This run uses the IHP SG13G2 PDK with a modified .lib file. The gates' delay, capacitance and power values were changed, so the results differ from those of the original IHP SG13G2. The other PDK files (.lef, .gds, wire RC) are unchanged.

**src/rtl/divider_iterative.sv**
```systemverilog
// Iterative restoring divider: one quotient bit per clock, signed or unsigned operands.
// Handshake: start is accepted on any rising edge where busy is low; valid pulses once per accepted request.
module divider_iterative #(
    parameter int WIDTH = 8
) (
    input  logic             clk,
    input  logic             reset,
    input  logic             start,
    input  logic             signed_op,
    input  logic [WIDTH-1:0] a,
    input  logic [WIDTH-1:0] b,
    output logic             busy,
    output logic             valid,
    output logic             div_by_zero,
    output logic [WIDTH-1:0] quotient,
    output logic [WIDTH-1:0] remainder,
    output logic [1:0]       state_dbg
);

    localparam int CNT_W = $clog2(WIDTH + 1);
    localparam logic [CNT_W-1:0] LAST_ITER = CNT_W'(WIDTH - 1);

    typedef enum logic [1:0] {
        IDLE = 2'd0,
        CALC = 2'd1,
        FIX  = 2'd2
    } state_t;

    state_t           state_q;
    logic [CNT_W-1:0] cnt_q;
    logic [WIDTH-1:0] dvs_q;
    logic [WIDTH-1:0] dvd_q;
    logic [WIDTH:0]   rem_q;
    logic             sgn_q;
    logic             q_neg_q;
    logic             r_neg_q;
    logic             dbz_q;
    logic             pend_q;

    logic             a_neg;
    logic             b_neg;
    logic [WIDTH-1:0] a_mag;
    logic [WIDTH-1:0] b_mag;
    logic [WIDTH:0]   rem_shift;
    logic [WIDTH+1:0] diff;
    logic             q_bit;
    logic [WIDTH:0]   rem_d;
    logic [WIDTH-1:0] dvd_d;
    logic [WIDTH-1:0] fix_quo_d;
    logic [WIDTH-1:0] fix_rem_d;

    always_comb begin
        a_neg     = signed_op & a[WIDTH-1];
        b_neg     = signed_op & b[WIDTH-1];
        a_mag     = a_neg ? -a : a;
        b_mag     = b_neg ? -b : b;
        // dvd_q doubles as the shift-in source for dividend bits and the sink for quotient bits
        rem_shift = {rem_q[WIDTH-1:0], dvd_q[WIDTH-1]};
        diff      = {1'b0, rem_shift} - {2'b00, dvs_q};
        q_bit     = ~diff[WIDTH+1];
        rem_d     = q_bit ? diff[WIDTH:0] : rem_shift;
        dvd_d     = {dvd_q[WIDTH-2:0], q_bit};
        fix_quo_d = (sgn_q & q_neg_q) ? -dvd_q : dvd_q;
        fix_rem_d = (sgn_q & r_neg_q) ? -rem_q[WIDTH-1:0] : rem_q[WIDTH-1:0];
    end

    always_ff @(posedge clk or posedge reset) begin
        if (reset) begin
            state_q     <= IDLE;
            cnt_q       <= '0;
            dvs_q       <= '0;
            dvd_q       <= '0;
            rem_q       <= '0;
            sgn_q       <= 1'b0;
            q_neg_q     <= 1'b0;
            r_neg_q     <= 1'b0;
            dbz_q       <= 1'b0;
            pend_q      <= 1'b0;
            valid       <= 1'b0;
            div_by_zero <= 1'b0;
            quotient    <= '0;
            remainder   <= '0;
        end else begin
            valid  <= 1'b0;
            pend_q <= 1'b0;
            // The FIX result parks in dvd_q/rem_q for one cycle, then publishes with valid
            if (pend_q) begin
                valid       <= 1'b1;
                quotient    <= dvd_q;
                remainder   <= rem_q[WIDTH-1:0];
                div_by_zero <= dbz_q;
            end
            case (state_q)
                IDLE: begin
                    if (start) begin
                        sgn_q   <= signed_op;
                        q_neg_q <= a_neg ^ b_neg;
                        r_neg_q <= a_neg;
                        dvs_q   <= b_mag;
                        cnt_q   <= '0;
                        if (b == '0) begin
                            dbz_q   <= 1'b1;
                            sgn_q   <= 1'b0;
                            dvd_q   <= '1;
                            rem_q   <= {1'b0, a};
                            state_q <= FIX;
                        end else begin
                            dbz_q   <= 1'b0;
                            dvd_q   <= a_mag;
                            rem_q   <= '0;
                            state_q <= CALC;
                        end
                    end
                end
                CALC: begin
                    rem_q <= rem_d;
                    dvd_q <= dvd_d;
                    cnt_q <= cnt_q + 1'b1;
                    if (cnt_q == LAST_ITER) begin
                        state_q <= FIX;
                    end
                end
                FIX: begin
                    dvd_q   <= fix_quo_d;
                    rem_q   <= {1'b0, fix_rem_d};
                    pend_q  <= 1'b1;
                    state_q <= IDLE;
                end
                default: state_q <= IDLE;
            endcase
        end
    end

    assign busy      = (state_q == CALC) || (state_q == FIX);
    assign state_dbg = state_q;

endmodule

```
**config.mk**
```make
export PLATFORM = ihp-sg13g2
export DESIGN_NAME = divider_iterative
export DESIGN_NICKNAME = d
export VERILOG_FILES = /design/src/rtl/divider_iterative.sv
export SDC_FILE = /design/constraint.sdc
export NUM_CORES = 1
export LEC_CHECK = 0
export BUFFER_PORTS_ARGS = -buffer_cell sg13g2_buf_2
export CAP_MARGIN = 20
export CORE_MARGIN = 25
export CORE_UTILIZATION = 52
export CTS_BUF_LIST = sg13g2_buf_8
export CTS_CLUSTER_DIAMETER = 150
export DETAILED_ROUTE_END_ITERATION = 8
export LIB_FILES = /design/modified/sg13g2_stdcell_typ_1p20V_25C.lib
export PLACE_DENSITY = 0.76
export SLEW_MARGIN = 20
export SYNTH_ARGS = -nofsm -noshare
export SYNTH_HDL_FRONTEND = slang
export SYNTH_SLANG_ARGS = --single-unit
```
**constraint.sdc**
```tcl
create_clock -name clk -period 1.02 [get_ports clk]
set_input_delay 0.051 -clock clk [delete_from_list [all_inputs] [get_ports clk]]
set_output_delay 0.051 -clock clk [all_outputs]
set_load 0.1 [all_outputs]
```
**ihp-sg13g2_excerpts/config.mk**
```make
# Excerpt of ihp-sg13g2/config.mk
# A value set with ?= is a default, which the design's own settings replace.
export DONT_USE_CELLS += \
sg13g2_lgcp_1 \
sg13g2_sighold \
sg13g2_slgcp_1 \
sg13g2_dfrbp_2
export IO_PLACER_V ?= Metal2
export IO_PLACER_H ?= Metal3
export MIN_ROUTING_LAYER    ?= Metal2
export MAX_ROUTING_LAYER    ?= Metal5
```
**ihp-sg13g2_excerpts/tech.lef**
```lef
# Excerpt of ihp-sg13g2/lef/sg13g2_tech.lef
LAYER Metal2
  TYPE ROUTING ;
  DIRECTION VERTICAL ;
  PITCH 0.48 ;
  WIDTH 0.20 ;
END Metal2
LAYER Metal3
  TYPE ROUTING ;
  DIRECTION HORIZONTAL ;
  PITCH 0.42 ;
  WIDTH 0.20 ;
END Metal3
LAYER Metal4
  TYPE ROUTING ;
  DIRECTION VERTICAL ;
  PITCH 0.48 ;
  WIDTH 0.20 ;
END Metal4
LAYER Metal5
  TYPE ROUTING ;
  DIRECTION HORIZONTAL ;
  PITCH 0.42 ;
  WIDTH 0.20 ;
END Metal5
# Excerpt of ihp-sg13g2/lef/sg13g2_stdcell.lef
SITE CoreSite
  CLASS CORE ;
  SIZE 0.48 BY 3.78 ;
END CoreSite
```
**ihp-sg13g2_excerpts/setRC.tcl**
```tcl
# Excerpt of ihp-sg13g2/setRC.tcl
# kohm/um and pF/um, for estimates until the routed wires are extracted.
set_layer_rc -layer Metal2 -resistance 2.53519E-03 -capacitance 1.69121E-04
set_layer_rc -layer Metal3 -resistance 1.54329E-03 -capacitance 1.82832E-04
set_layer_rc -layer Metal4 -resistance 6.31424E-04 -capacitance 1.66454E-04
set_layer_rc -layer Metal5 -resistance 6.84051E-04 -capacitance 8.57431E-05
set_wire_rc -signal -resistance 2.07259E-03 -capacitance 1.73072E-04
set_wire_rc -clock -resistance 2.48603E-03 -capacitance 1.44812E-04
```
**ihp-sg13g2_excerpts/modified/cells.lib**
```liberty
/* modified .lib (not the original values) */
/* Excerpt of the modified library that the flow read. It holds, for a selection of cell families,
   the type with the most instances after synthesis (run 1). Some cells of the worst setup path
   after layout (run 1) are included. Delay tables are given for some arcs of that path, cut to the
   rows and columns near its slews and loads. The other tables are samples, cut to their first index
   points. Other cells, attributes and tables are omitted. */
/* /design/modified/sg13g2_stdcell_typ_1p20V_25C.lib (modified) */
library (sg13g2_stdcell_typ_1p20V_25C) {
  delay_model : table_lookup;
  capacitive_load_unit (1,pf);
  leakage_power_unit : "1pW";
  time_unit : "1ns";
  voltage_unit : "1V";
  input_threshold_pct_fall : 50;
  input_threshold_pct_rise : 50;
  nom_voltage : 1.2;
  output_threshold_pct_fall : 50;
  output_threshold_pct_rise : 50;
  slew_lower_threshold_pct_fall : 20;
  slew_lower_threshold_pct_rise : 20;
  slew_upper_threshold_pct_fall : 80;
  slew_upper_threshold_pct_rise : 80;
  power_lut_template (POWER_7x7ds1) {
    variable_1 : input_transition_time;
    variable_2 : total_output_net_capacitance;
  }
  lu_table_template (TIMING_DELAY_7x7ds1) {
    variable_1 : input_net_transition;
    variable_2 : total_output_net_capacitance;
  }
  power_lut_template (passive_POWER_7x1ds1) {
    variable_1 : input_transition_time;
  }
  cell (sg13g2_a21oi_1) {
    area : 9.072;
    cell_leakage_power : 65.2519;
    pin (Y) {
      direction : "output";
      function : "!((A1*A2)+B1)";
      max_capacitance : 0.3;
    }
    pin (A1) {
      direction : "input";
      capacitance : 0.00328517;
    }
    pin (A2) {
      direction : "input";
      capacitance : 0.00332394;
    }
    pin (B1) {
      direction : "input";
      capacitance : 0.00313734;
    }
  }
  cell (sg13g2_a21oi_2) {
    area : 14.5152;
    pin (Y) {
      direction : "output";
      function : "!((A1*A2)+B1)";
      max_capacitance : 0.6;
      timing () {
        related_pin : "A2";
        timing_sense : negative_unate;
        timing_type : combinational;
        cell_fall (TIMING_DELAY_7x7ds1) {
          index_1 ("0.0186, 0.0966, 0.174");
          index_2 ("0.001, 0.0468");
          values ( \
            "0.0256568, 0.0868927", \
            "0.0432813, 0.110447", \
            "0.0545811, 0.130775" \
          );
        }
      }
    }
    pin (A1) {
      direction : "input";
      capacitance : 0.00633621;
    }
    pin (A2) {
      direction : "input";
      capacitance : 0.00662751;
    }
    pin (B1) {
      direction : "input";
      capacitance : 0.00614772;
    }
  }
  cell (sg13g2_and2_1) {
    area : 9.072;
    cell_leakage_power : 141.738;
    pin (X) {
      direction : "output";
      function : "(A*B)";
      max_capacitance : 0.3;
    }
    pin (A) {
      direction : "input";
      capacitance : 0.00256799;
    }
    pin (B) {
      direction : "input";
      capacitance : 0.00256148;
    }
  }
  cell (sg13g2_and4_1) {
    area : 14.5152;
    pin (X) {
      direction : "output";
      function : "(A*B*C*D)";
      max_capacitance : 0.3;
      timing () {
        related_pin : "D";
        timing_sense : positive_unate;
        timing_type : combinational;
        cell_rise (TIMING_DELAY_7x7ds1) {
          index_1 ("0.0186, 0.0966");
          index_2 ("0.001, 0.0234, 0.039");
          values ( \
            "0.127099, 0.202489, 0.243918", \
            "0.152533, 0.228272, 0.269586" \
          );
        }
      }
    }
    pin (A) {
      direction : "input";
      capacitance : 0.00239347;
    }
    pin (B) {
      direction : "input";
      capacitance : 0.00252075;
    }
    pin (C) {
      direction : "input";
      capacitance : 0.0025161;
    }
    pin (D) {
      direction : "input";
      capacitance : 0.00252414;
    }
  }
  cell (sg13g2_buf_1) {
    area : 7.2576;
    cell_leakage_power : 103.698;
    pin (X) {
      direction : "output";
      function : "A";
      max_capacitance : 0.3;
      timing () {
        related_pin : "A";
        timing_sense : positive_unate;
        timing_type : combinational;
        cell_fall (TIMING_DELAY_7x7ds1) {
          index_1 ("0.0186, 0.0966");
          index_2 ("0.001, 0.0234, 0.039");
          values ( \
            "0.0379428, 0.0776815, 0.102797", \
            "0.0615465, 0.102338, 0.127501" \
          );
        }
      }
    }
    pin (A) {
      direction : "input";
      capacitance : 0.0028066;
    }
  }
  cell (sg13g2_dfrbpq_1) {
    area : 48.9888;
    cell_leakage_power : 342.046;
    pin (Q) {
      direction : "output";
      function : "IQ";
      max_capacitance : 0.3;
      timing () {
        related_pin : "CLK";
        timing_sense : non_unate;
        timing_type : rising_edge;
        cell_rise (TIMING_DELAY_7x7ds1) {
          index_1 ("0.0186, 0.0966");
          index_2 ("0.001, 0.0234, 0.039");
          values ( \
            "0.132865, 0.188323, 0.225141", \
            "0.164801, 0.220747, 0.257664" \
          );
        }
      }
    }
    pin (CLK) {
      direction : "input";
      capacitance : 0.00296356;
      internal_power () {
        rise_power (passive_POWER_7x1ds1) {
          index_1 ("0.0186, 0.0966, 0.174");
          values ( \
            "0.0151341, 0.0146049, 0.0146411" \
          );
        }
      }
    }
    pin (D) {
      direction : "input";
      capacitance : 0.00151899;
    }
    pin (RESET_B) {
      direction : "input";
      capacitance : 0.00544273;
    }
    ff (IQ,IQN) {
      clear : "RESET_B'";
      clocked_on : "CLK";
      next_state : "D";
    }
  }
  cell (sg13g2_inv_1) {
    area : 5.4432;
    cell_leakage_power : 32.1316;
    pin (Y) {
      direction : "output";
      function : "!(A)";
      max_capacitance : 0.3;
      timing () {
        related_pin : "A";
        timing_sense : negative_unate;
        timing_type : combinational;
        cell_rise (TIMING_DELAY_7x7ds1) {
          index_1 ("0.0186, 0.0966");
          index_2 ("0.001, 0.0234");
          values ( \
            "0.0148066, 0.0611258", \
            "0.02868, 0.0917129" \
          );
        }
      }
    }
    pin (A) {
      direction : "input";
      capacitance : 0.00309685;
    }
  }
  cell (sg13g2_mux2_1) {
    area : 18.144;
    cell_leakage_power : 221.705;
    pin (X) {
      direction : "output";
      function : "(!S*A0)+(S*A1)";
      max_capacitance : 0.3;
      timing () {
        related_pin : "A0";
        timing_sense : positive_unate;
        timing_type : combinational;
        cell_rise (TIMING_DELAY_7x7ds1) {
          index_1 ("0.0186, 0.0966, 0.174");
          index_2 ("0.001, 0.0234, 0.039");
          values ( \
            "0.0443246, 0.0839456, 0.10885", \
            "0.0642493, 0.104057, 0.129016", \
            "0.0778078, 0.118117, 0.143155" \
          );
        }
      }
      internal_power () {
        related_pin : "S";
        rise_power (POWER_7x7ds1) {
          index_1 ("0.0186, 0.0966, 0.174");
          index_2 ("0.001, 0.0234");
          values ( \
            "0.00880447, 0.00917365", \
            "0.00871587, 0.00906633", \
            "0.0086856, 0.00896739" \
          );
        }
      }
    }
    pin (A0) {
      direction : "input";
      capacitance : 0.00378155;
    }
    pin (A1) {
      direction : "input";
      capacitance : 0.00392307;
    }
    pin (S) {
      direction : "input";
      capacitance : 0.00686842;
    }
  }
  cell (sg13g2_nand2_1) {
    area : 7.2576;
    cell_leakage_power : 73.9335;
    pin (Y) {
      direction : "output";
      function : "!(A*B)";
      max_capacitance : 0.3;
      timing () {
        related_pin : "A";
        timing_sense : negative_unate;
        timing_type : combinational;
        cell_rise (TIMING_DELAY_7x7ds1) {
          index_1 ("0.0186, 0.0966, 0.174");
          index_2 ("0.001, 0.0234");
          values ( \
            "0.0136308, 0.0521162", \
            "0.0262234, 0.0777078", \
            "0.0325076, 0.0979848" \
          );
        }
      }
    }
    pin (A) {
      direction : "input";
      capacitance : 0.00352083;
    }
    pin (B) {
      direction : "input";
      capacitance : 0.00363331;
    }
  }
  cell (sg13g2_nor2_1) {
    area : 7.2576;
    cell_leakage_power : 71.3142;
    pin (Y) {
      direction : "output";
      function : "!(A+B)";
      max_capacitance : 0.3;
    }
    pin (A) {
      direction : "input";
      capacitance : 0.00328393;
    }
    pin (B) {
      direction : "input";
      capacitance : 0.00315258;
    }
  }
  cell (sg13g2_nor2b_2) {
    area : 12.7008;
    pin (Y) {
      direction : "output";
      function : "!(A+!B_N)";
      max_capacitance : 0.6;
      timing () {
        related_pin : "B_N";
        timing_sense : positive_unate;
        timing_type : combinational;
        cell_rise (TIMING_DELAY_7x7ds1) {
          index_1 ("0.0186, 0.0966");
          index_2 ("0.001, 0.0468");
          values ( \
            "0.0581324, 0.158347", \
            "0.0862722, 0.186574" \
          );
        }
      }
    }
    pin (A) {
      direction : "input";
      capacitance : 0.00612538;
    }
    pin (B_N) {
      direction : "input";
      capacitance : 0.00289491;
    }
  }
  cell (sg13g2_o21ai_1) {
    area : 9.072;
    cell_leakage_power : 93.7136;
    pin (Y) {
      direction : "output";
      function : "!((A1+A2)*B1)";
      max_capacitance : 0.3;
      timing () {
        related_pin : "A1";
        timing_sense : negative_unate;
        timing_type : combinational;
        cell_rise (TIMING_DELAY_7x7ds1) {
          index_1 ("0.0186, 0.0966, 0.174");
          index_2 ("0.001, 0.0234");
          values ( \
            "0.0407733, 0.136412", \
            "0.0581625, 0.15618", \
            "0.0694692, 0.173097" \
          );
        }
      }
      internal_power () {
        related_pin : "B1";
        rise_power (POWER_7x7ds1) {
          index_1 ("0.0186, 0.0966");
          index_2 ("0.001, 0.0234, 0.039");
          values ( \
            "0.00146722, 0.00191215, 0.00190555", \
            "0.00133435, 0.00170767, 0.00174143" \
          );
        }
      }
    }
    pin (A1) {
      direction : "input";
      capacitance : 0.00330412;
    }
    pin (A2) {
      direction : "input";
      capacitance : 0.00327379;
    }
    pin (B1) {
      direction : "input";
      capacitance : 0.00314544;
    }
  }
  cell (sg13g2_or3_1) {
    area : 12.7008;
    pin (X) {
      direction : "output";
      function : "(A+B+C)";
      max_capacitance : 0.3;
      timing () {
        related_pin : "C";
        timing_sense : positive_unate;
        timing_type : combinational;
        cell_rise (TIMING_DELAY_7x7ds1) {
          index_1 ("0.0966, 0.174");
          index_2 ("0.001, 0.0234");
          values ( \
            "0.0574413, 0.0989942", \
            "0.0715604, 0.113848" \
          );
        }
      }
    }
    pin (A) {
      direction : "input";
      capacitance : 0.0031909;
    }
    pin (B) {
      direction : "input";
      capacitance : 0.00310898;
    }
    pin (C) {
      direction : "input";
      capacitance : 0.00295579;
    }
  }
  cell (sg13g2_or4_1) {
    area : 14.5152;
    cell_leakage_power : 73.2243;
    pin (X) {
      direction : "output";
      function : "(A+B+C+D)";
      max_capacitance : 0.3;
    }
    pin (A) {
      direction : "input";
      capacitance : 0.00318306;
    }
    pin (B) {
      direction : "input";
      capacitance : 0.00307149;
    }
    pin (C) {
      direction : "input";
      capacitance : 0.0030312;
    }
    pin (D) {
      direction : "input";
      capacitance : 0.00293022;
    }
  }
  cell (sg13g2_xnor2_1) {
    area : 14.5152;
    cell_leakage_power : 181.133;
    pin (Y) {
      direction : "output";
      function : "!(A^B)";
      max_capacitance : 0.3;
      timing () {
        related_pin : "A";
        timing_sense : non_unate;
        timing_type : combinational;
        cell_rise (TIMING_DELAY_7x7ds1) {
          index_1 ("0.0186, 0.0966, 0.174");
          index_2 ("0.001, 0.0234, 0.039");
          values ( \
            "0.0364454, 0.124898, 0.185152", \
            "0.0548983, 0.146451, 0.206949", \
            "0.0663616, 0.165066, 0.226087" \
          );
        }
      }
    }
    pin (A) {
      direction : "input";
      capacitance : 0.00685858;
    }
    pin (B) {
      direction : "input";
      capacitance : 0.00620774;
    }
  }
}
```
(results with the modified .lib)
-- Word level (Yosys, flattened, before mapping)
Cells that the tools add are included.
- bits in registers: 53
- word-level logic and storage cells: 64
- add/sub/neg operators: 6
- eq/ne operators: 7
- multiplexer cells: 21
- bitwise gates (word level): 6
- reduce and logical (&&, ||, !) cells: 10
- operator list (kind ; count):
    $mux W8 ; 9
    $pmux W8 S3 ; 2
    $neg A8 Y8 ; 4
    $sub A9 B8 Y10 ; 1
    $logic_not A8 Y1 ; 1
    $ne A2 B2 Y1 const B ; 4
    $pmux W4 S2 ; 1
    $mux W2 ; 3
    $reduce_and A2 Y1 ; 3
    $reduce_and A3 Y1 ; 2
    $add A4 B1 Y4 const B ; 1
    $and A1 B1 Y1 ; 4
    $eq A4 B3 Y1 const B ; 1
    $mux W1 ; 4
    $mux W4 ; 1
    $pmux W2 S2 ; 1
    $reduce_bool A3 Y1 ; 1
    $eq A2 B1 Y1 const B ; 1
    $eq A2 B2 Y1 const B ; 1
    $logic_not A2 Y1 ; 1
    $reduce_bool A2 Y1 ; 1
    $logic_or A1 B1 Y1 ; 1
    $not A1 Y1 ; 1
    $xor A1 B1 Y1 ; 1

-- Longest topological paths before layout
Gate-level depths: netlist (run 1).
- depth in word-level cells: 5
- mapped depth: 12
- depth with buffers taken out: 8

-- Worst setup path before layout (run 1)
No wires, ideal clock.
- kind: reg2reg
- start: register state_q[0], in the netlist state_dbg[0]
- end: register rem_q[3]
- setup time: 98 ps
- arrival: 1321 ps
- required time: 922 ps
- slack: -398 ps
- cell stages (with the launch flop): 10
- period minus slack after synthesis: 1418 ps
- cell sequence: dfrbpq_1 > buf_1 > inv_1 > nand2_1 > nand2_1 > nor2_1 > buf_2 > a21o_1 > a22oi_1 > nand3_1
- word-level cells in the longest chain between the ends: 3
- elaborated cells between the ends (all ways): 8
- classes of those cells: 4 x eq/ne; 1 x mux; 3 x reduce/logical
- ends and longest elaborated chain (what ; line ; source):
    from (decl) ; 29 ; state_t state_q;
    from (signal assigned) ; 69 ; state_q <= IDLE;
    from (signal assigned) ; 106 ; state_q <= FIX;
    from (signal assigned) ; 111 ; state_q <= CALC;
    $eq A2 B2 Y1 (tied with other cells) ; 93 ; case (state_q)
    $ne A2 B2 Y1 (no source line) or $reduce_bool A3 Y1 (tied branches) ; -- ;
    $reduce_and A3 Y1 (no source line) ; -- ;
    to (signal assigned) ; 105 ; rem_q <= {1'b0, a};
    to (signal assigned) ; 116 ; rem_q <= rem_d;
    to (signal assigned) ; 125 ; rem_q <= {1'b0, fix_rem_d};
    to (decl) ; 33 ; logic [WIDTH:0] rem_q;
Several ways; a longest one is shown, not always the timed one.
A chain may end at the register's enable or synchronous reset.

-- Worst setup path in the final report (run 1)
- start: register dvs_q[0]
- end: register rem_q[7]
- word-level cells in the longest chain between the ends: 3
- ends and longest elaborated chain (what ; line ; source):
    from (decl) ; 31 ; logic [WIDTH-1:0] dvs_q;
    from (signal assigned) ; 99 ; dvs_q <= b_mag;
    $sub A9 B8 Y10 ; 59 ; diff = {1'b0, rem_shift} - {2'b00, dvs_q};
    $mux W8 ; 61 ; rem_d = q_bit ? diff[WIDTH:0] : rem_shift;
    $pmux W8 S3 ; 93 ;
Every way passes these cells.

-- Cells and area after synthesis (run 1), for the excerpt's cell types
- instances and area (cell type ; count ; total area (um^2)):
    dfrbpq_1 ; 53 ; 2596.4
    o21ai_1 ; 50 ; 453.6
    nand2_1 ; 42 ; 304.8
    nor2_1 ; 33 ; 239.5
    inv_1 ; 31 ; 168.7
    mux2_1 ; 21 ; 381.0
    a21oi_1 ; 20 ; 181.4
    buf_1 ; 16 ; 116.1
    xnor2_1 ; 15 ; 217.7
    and2_1 ; 4 ; 36.3
    and4_1 ; 2 ; 29.0
    or4_1 ; 2 ; 29.0
    nor2b_2 ; 2 ; 25.4
    or3_1 ; 2 ; 25.4
    a21oi_2 ; 1 ; 14.5
    other types (22) ; 126 ; 1461.8
    all cells ; 420 ; 6280.8

-- Slew, load and delay along the final worst setup path (run 1)
With extracted wires. A load is pins plus wire; the timer also models wire resistance, so a delay can differ from the table's value at that load.
- kind: reg2reg
- clock arrival at the launching flip-flop: 0.1283 ns
- arc by arc (cell type ; arc ; edge in and out ; wire delay to the input (ns) ; slew at the input (ns) ; fanout ; load capacitance (pF) ; cell delay (ns) ; output arrival (ns)):
    dfrbpq_1 ; CLK->Q ; rise->rise ; 0.0000 ; 0.0227 ; 2 ; 0.0068 ; 0.1490 ; 0.2773
    nor2b_2 ; B_N->Y ; rise->rise ; 0.0000 ; 0.0324 ; 6 ; 0.0309 ; 0.1283 ; 0.4056
    a21oi_2 ; A2->Y ; rise->fall ; 0.0003 ; 0.1055 ; 3 ; 0.0114 ; 0.0601 ; 0.4660
    a221oi_1 ; B2->Y ; fall->rise ; 0.0001 ; 0.0370 ; 2 ; 0.0088 ; 0.1160 ; 0.5822
    buf_1 ; A->X ; rise->rise ; 0.0001 ; 0.1092 ; 1 ; 0.0066 ; 0.0740 ; 0.6563
    a221oi_1 ; C1->Y ; rise->fall ; 0.0001 ; 0.0278 ; 2 ; 0.0113 ; 0.0333 ; 0.6897
    buf_1 ; A->X ; fall->fall ; 0.0002 ; 0.0712 ; 1 ; 0.0075 ; 0.0655 ; 0.7553
    nor3_2 ; B->Y ; fall->rise ; 0.0001 ; 0.0241 ; 5 ; 0.0223 ; 0.1196 ; 0.8750
    or3_1 ; C->X ; rise->rise ; 0.0003 ; 0.1264 ; 1 ; 0.0035 ; 0.0676 ; 0.9429
    and4_1 ; D->X ; rise->rise ; 0.0000 ; 0.0178 ; 1 ; 0.0050 ; 0.1402 ; 1.0832
    a22oi_1 ; B1->Y ; rise->fall ; 0.0000 ; 0.0412 ; 1 ; 0.0028 ; 0.0343 ; 1.1175
- arrival: 1.1175 ns
- required time: 1.0474 ns
- slack: -0.0701 ns

(results with the modified .lib)
==> impl_metrics.ini, run 1 <==
[clock_tree]
cts_root_buffer = buf_8
cts_buffers = 9
cts_tree = done
insertion_delay_ps = 130
clk_pin_slew_ps = 20
clock_sinks = 53
htree_levels = 3
clk_path_buf_depth = 2

[logic_synthesis]
ys_warn_count = 1
synth-seq-cells = 53
syn_nets = 440
postSynthCellCount = 420
syn_avg_cell_area_um2 = 15.0
ys_seq_area_share_pct = 41.3
synth.distinct_cells = 37
synth_area_um2 = 6280

[routing]
routed.top_layer = Metal4
vias = 3337
wirelength_metal2_mm = 6.77
drc = 0
routed-wl-metal3_mm = 5.69
antenna_left = 0
wl_per_cell_um = 24.5
drtPass1Iterations = 4
wirelength_mm = 13.1
wl_metal4_um = 623
initialDrtViolationCount = 300
vias_per_cell = 6.26

[global_route]
grt_max_degree = 9
grt_usage_pct = 6.98
grt_pass1_vias = 3302
grt_antenna_before_repair = 0
grt_pass1_wl_mm = 20.9
grt_remaining_overflow = 0

[placement]
hpwlAfterDp_mm = 10.2
placed_cell_area_um2 = 6840
place_ws_ps = -57.6
portBuffers = 40
place.gp.congestion = 0.495

[power]
switching_power_mw = 4.20
p_per_area_nw_per_um2 = 1690
p_int_mw = 8.08
ir_drop_mv = 17.1
p_sw_share_pct = 34.2
combPwrFrac_pct = 40.8
seq_power_share_pct = 49.0
p_clk_share_pct = 10.2
leakage_nw = 285

[critical_path]
reg2reg_depth = 10
r2r-start = dvs_q[0]
critPathCaptureType = register
worstSetupStartpointType = register
cp_data_arrival_time_ps = 1120
r2r_slack_ps = -70
worstSetupPathType = reg2reg
crit_fanout = 6
rr_endpoint = rem_q[7]
worstPathRequired_ps = 1050

[sta]
setup_violations = 9
setup_tns_ps = -439
fin_ws_ps = -70.1
period_share_pct = 107
hold_viol = 0
relSlewSlack_pct = 91.9
whs_ps = 67.3
max_freq_mhz = 917
grt_setup_unrepaired = yes
worstMarginPinSlew_ps = 203
drv_slew = 0
fin_skew_ps = 2.65
drv_fanout = 0
period_minus_slack_ps = 1090

[job]
maxCapViolations = 0

[cells_and_area]
synthToLayoutAreaGrowth_pct = 15.4
design_area_um2 = 7250
drive_gt1_share_pct = 16.1
final_nets = 548
final_cell_mix = 68 x buf_1, 55 x buf_2, 50 x o21ai_1
final_common_cell = buf_1
antenna_cells = 0

[floorplanning]
dieArea_um2 = 25600
floorplan.initialDensity_pct = 54.2
ioPinCount = 41
taps = 0
die_h_um = 160
core-area_um2 = 11600
die_x_um = 160
rows = 28

[worst_hold_path]
hold_start = b[0]
min_path_type = in2reg
min_delay_path_depth = 2
hold_end = dvs_q[0]

[outcome]
violations = negative setup slack
status = complete, but fails checks
[kinds of logic (layout without fill, tap and decap cells)]
| kind of cell | count (synthesis) | count (layout) | share of synthesized area, % |
|---|---|---|---|
| and+or+nand+nor | 158 | 158 | 22.3 |
| AOI/OAI and AO/OA | 108 | 108 | 17.6 |
| muxes | 21 | 21 | 6.07 |
| xor gates and xnor gates | 20 | 20 | 4.62 |
| buffers and inverters | 60 | 173 | 8.09 |
| DFF | 53 | 53 | 41.3 |
[Yosys cell counts, drive strengths merged]
| master | number | area share [%] |
|---|---|---|
| and3 | 1 | 0.20 |
| nor3 | 17 | 2.6 |
| nand2 | 42 | 4.9 |
| nor4 | 7 | 1.6 |
| nand4 | 6 | 1.0 |
| nor2 | 34 | 4.0 |
| or4 | 2 | 0.46 |
| o21ai | 50 | 7.2 |
| xnor2 | 15 | 3.5 |
| xor2 | 5 | 1.2 |
| nor2b | 9 | 1.4 |
| a21o | 13 | 2.6 |
| a221oi | 8 | 1.8 |
| nand2b | 11 | 1.7 |
| or2 | 1 | 0.14 |
| nand3b | 1 | 0.20 |
| inv | 32 | 2.8 |
| nand3 | 19 | 2.7 |
| and4 | 2 | 0.46 |
| a22oi | 16 | 2.8 |
| dfrbpq | 53 | 41 |
| and2 | 4 | 0.58 |
| buf | 28 | 5.3 |
| or3 | 2 | 0.40 |
| mux2 | 21 | 6.1 |
| a21oi | 21 | 3.1 |
[layer usage]
layer	track usage (%)	vias up
Metal4	0	0
Metal2	18.0	1488
Metal1	-	1730
Metal5	0	-
Metal3	10.8	119
[registers in the layout, indices dropped and copies added, names as in the netlist]
signal,cells
dvd_q,8
dvs_q,8
quotient,8
rem_q,8
remainder,8
cnt_q,4
state_dbg,2
dbz_q,1
div_by_zero,1
pend_q,1
q_neg_q,1
r_neg_q,1
sgn_q,1
valid,1
[power groups by stage]
stage | Clock (mW) | Combinational (mW) | Sequential, mW
floorplan | 0 | 3.23 | 6.51
global placement | 0 | 4.48 | 5.98
detailed placement | 0 | 4.58 | 6.02
CTS | 1.27 | 4.81 | 6.01
global route | 1.35 | 5.49 | 6.11
finish | 1.25 | 5.01 | 6.01
[metrics by stage]
step | instances | util (%) | power (mW)
4_1_cts | 527 | 62.1 | 12.1
2_1_floorplan | 420 | - | 9.73
3_5_place_dp | 497 | 59.1 | 10.6
3_3_place_gp | 497 | 59.1 | 10.5
5_1_grt | 533 | 62.6 | 13.0
6_report | 533 | 62.6 | 12.3
[critical path: stages, from the launching register on]
cell and delay [ps]:
dfrbpq_1 150, nor2b_2 130, a21oi_2 60, a221oi_1 120, buf_1 70, a221oi_1 30, buf_1 70, nor3_2 120
or3_1 70, and4_1 140, a22oi_1 30
[how the worst max path moves through the flow]
stage	endpoint	depth (start not counted)	slack, ps	from
2_1_floorplan	rem_q[3]	9	0.2	state_dbg[1]
3_3_place_gp	rem_q[0]	9	-2	rem_q[0]
3_5_place_dp	rem_q[0]	9	-60	rem_q[0]
4_1_cts	rem_q[0]	9	-10	rem_q[0]
5_1_grt	rem_q[0]	10	-160	dvs_q[1]
6_report	rem_q[7]	10	-70	dvs_q[0]
[final cells by class]
| type | count | area (µm²) |
|---|---|---|
| Clock buffer | 9 | 212 |
| Clock inverter | 7 | 38.1 |
| Fill cell | 613 | 4340 |
| Inverter | 32 | 180 |
| Multi-Input combinational cell | 307 | 3190 |
| Sequential cell | 53 | 2610 |
| Timing Repair Buffer | 125 | 1020 |
[timing repair]
item	CTS	global route
endpoints found under the setup margin	9	9
gates cloned	0	0
hold buffers	0	0
gates resized for setup	3	3
setup buffers	14	8
pin swaps	9	14
Power figures use the tool's default switching activity.
==> run 2, diff against run 1 <==
Settings changed: PLACE_DENSITY 0.76 to 0.78.
(results with the modified .lib)
==> run 2 against run 1 <==
The run still ends with negative setup slack unresolved; register-to-register slack improved by 60 ps; worst setup slack improved by 61 ps; sequential share of layout area rose by 0.23 points; fmax rose by 5.9%; non-clock buffer count fell by 8; highest routed layer unchanged.
==> impl_metrics.ini, run 2 (same netlist as run 1, synthesis figures left out) <==
[power]
leakage_nw = 286
p_per_area_nw_per_um2 = 1680
ir_drop_mv = 19.4

[job]
maxCapViolations = 0

[placement]
placed_cell_area_um2 = 6880
hpwlAfterDp_mm = 10.3
place_ws_ps = -54.5
portBuffers = 40
place.gp.congestion = 0.507

[floorplanning]
die_h_um = 160
rows = 28
taps = 0
floorplan.initialDensity_pct = 54.2
dieArea_um2 = 25600
ioPinCount = 41
core-area_um2 = 11600
die_x_um = 160

[sta]
fin_skew_ps = 1.72
worstMarginPinSlew_ps = 212
period_minus_slack_ps = 1030
drv_fanout = 0
fin_ws_ps = -8.98
setup_violations = 4
hold_viol = 0
max_freq_mhz = 972
setup_tns_ps = -22.0
grt_setup_unrepaired = yes
period_share_pct = 101
relSlewSlack_pct = 91.6
drv_slew = 0

[routing]
antenna_left = 0
wl_metal4_um = 599
vias_per_cell = 6.19
routed-wl-metal3_mm = 5.75
wirelength_mm = 13.0
drc = 0
vias = 3252
drtPass1Iterations = 4
wl_per_cell_um = 24.7
wirelength_metal2_mm = 6.61
initialDrtViolationCount = 279

[critical_path]
worstSetupStartpointType = register
worstSetupPathType = reg2reg
crit_fanout = 6
critPathCaptureType = register
worstPathRequired_ps = 1050
cp_data_arrival_time_ps = 1060

[outcome]
violations = negative setup slack
status = complete, but fails checks

[clock_tree]
insertion_delay_ps = 130
cts_root_buffer = buf_8
clock_sinks = 53
clk_pin_slew_ps = 20
cts_tree = done
postCtsHoldBufs = 0
cts_buffers = 9
clk_path_buf_depth = 2
htree_levels = 3

[global_route]
grt_pass1_vias = 3255
grt_antenna_before_repair = 0
grt_remaining_overflow = 0
grt_pass1_wl_mm = 20.8
grt_max_degree = 9
grt_usage_pct = 7.00

[cells_and_area]
utilization_pct = 62.2
design_area_um2 = 7200
final_nets = 540
antenna_cells = 0
final_cell_mix = 66 x buf_1, 50 x o21ai_1, 48 x buf_2
final_common_cell = buf_1
drive_gt1_share_pct = 15.2
synthToLayoutAreaGrowth_pct = 14.6

[worst_hold_path]
min_path_type = in2reg
==> run 2: where the power goes <==
group	internal, mW	switching [mW]
combinational	1.81	3.00
clock	0.697	0.557
sequential	5.46	0.552
total	7.96	4.11
==> run 2: layout make-up <==
class | count | area [µm²]
inverter | 32 | 180
timing repair buffer | 117 | 976
clock buffer | 9 | 212
clock inverter | 7 | 38.1
multi-input combinational | 307 | 3190
sequential | 53 | 2610
fill | 626 | 4380
==> run 2: layer usage <==
layer,part of all wire [%],global-route usage [%],up-vias
Metal1,-,-,1708
Metal2,51,18.0,1435
Metal3,44,10.7,109
Metal4,4.6,0.105,0
Metal5,0,0,-
==> run 2: critical path, cell delays in order, from the launching register on <==
cell and delay (ps):
dfrbpq_1 140, nor2b_2 80, buf_2 60, o21ai_1 20
nand4_1 90, a221oi_1 130, nor2_1 60, a221oi_1 100
buf_2 100, buf_1 60, nand3_1 60, nand4_1 30
==> run 2: per-stage QoR <==
| stage | instances | hold WS [ps] | power, mW |
|---|---|---|---|
| floorplan | 420 | 124 | 9.73 |
| global placement | 500 | 200 | 10.5 |
| detailed placement | 500 | 201 | 10.6 |
| CTS | 521 | 55.7 | 12.0 |
| global route | 525 | 60.2 | 12.7 |
| finish | 525 | 67.0 | 12.1 |
==> run 2: what timing repair did <==
item	in CTS	in global routing
setup endpoints to repair	9	9
gates resized for setup	4	0
setup buffers	5	4
gates cloned	0	0
pin swaps	8	8
==> run 2: worst paths after layout <==
check / startpoint / endpoint / slack, ps / cells after the start
max in group asynchronous: reset / dbz_q / 540 / 4
max reg2reg: dvs_q[0] / rem_q[0] / -9 / 11
min: b[0] / dvs_q[0] / 70 / 2
min reg2reg: r_neg_q / r_neg_q / 220 / 2
min in group asynchronous: reset / quotient[4] / 200 / 2
max: dvs_q[0] / rem_q[0] / -9 / 11
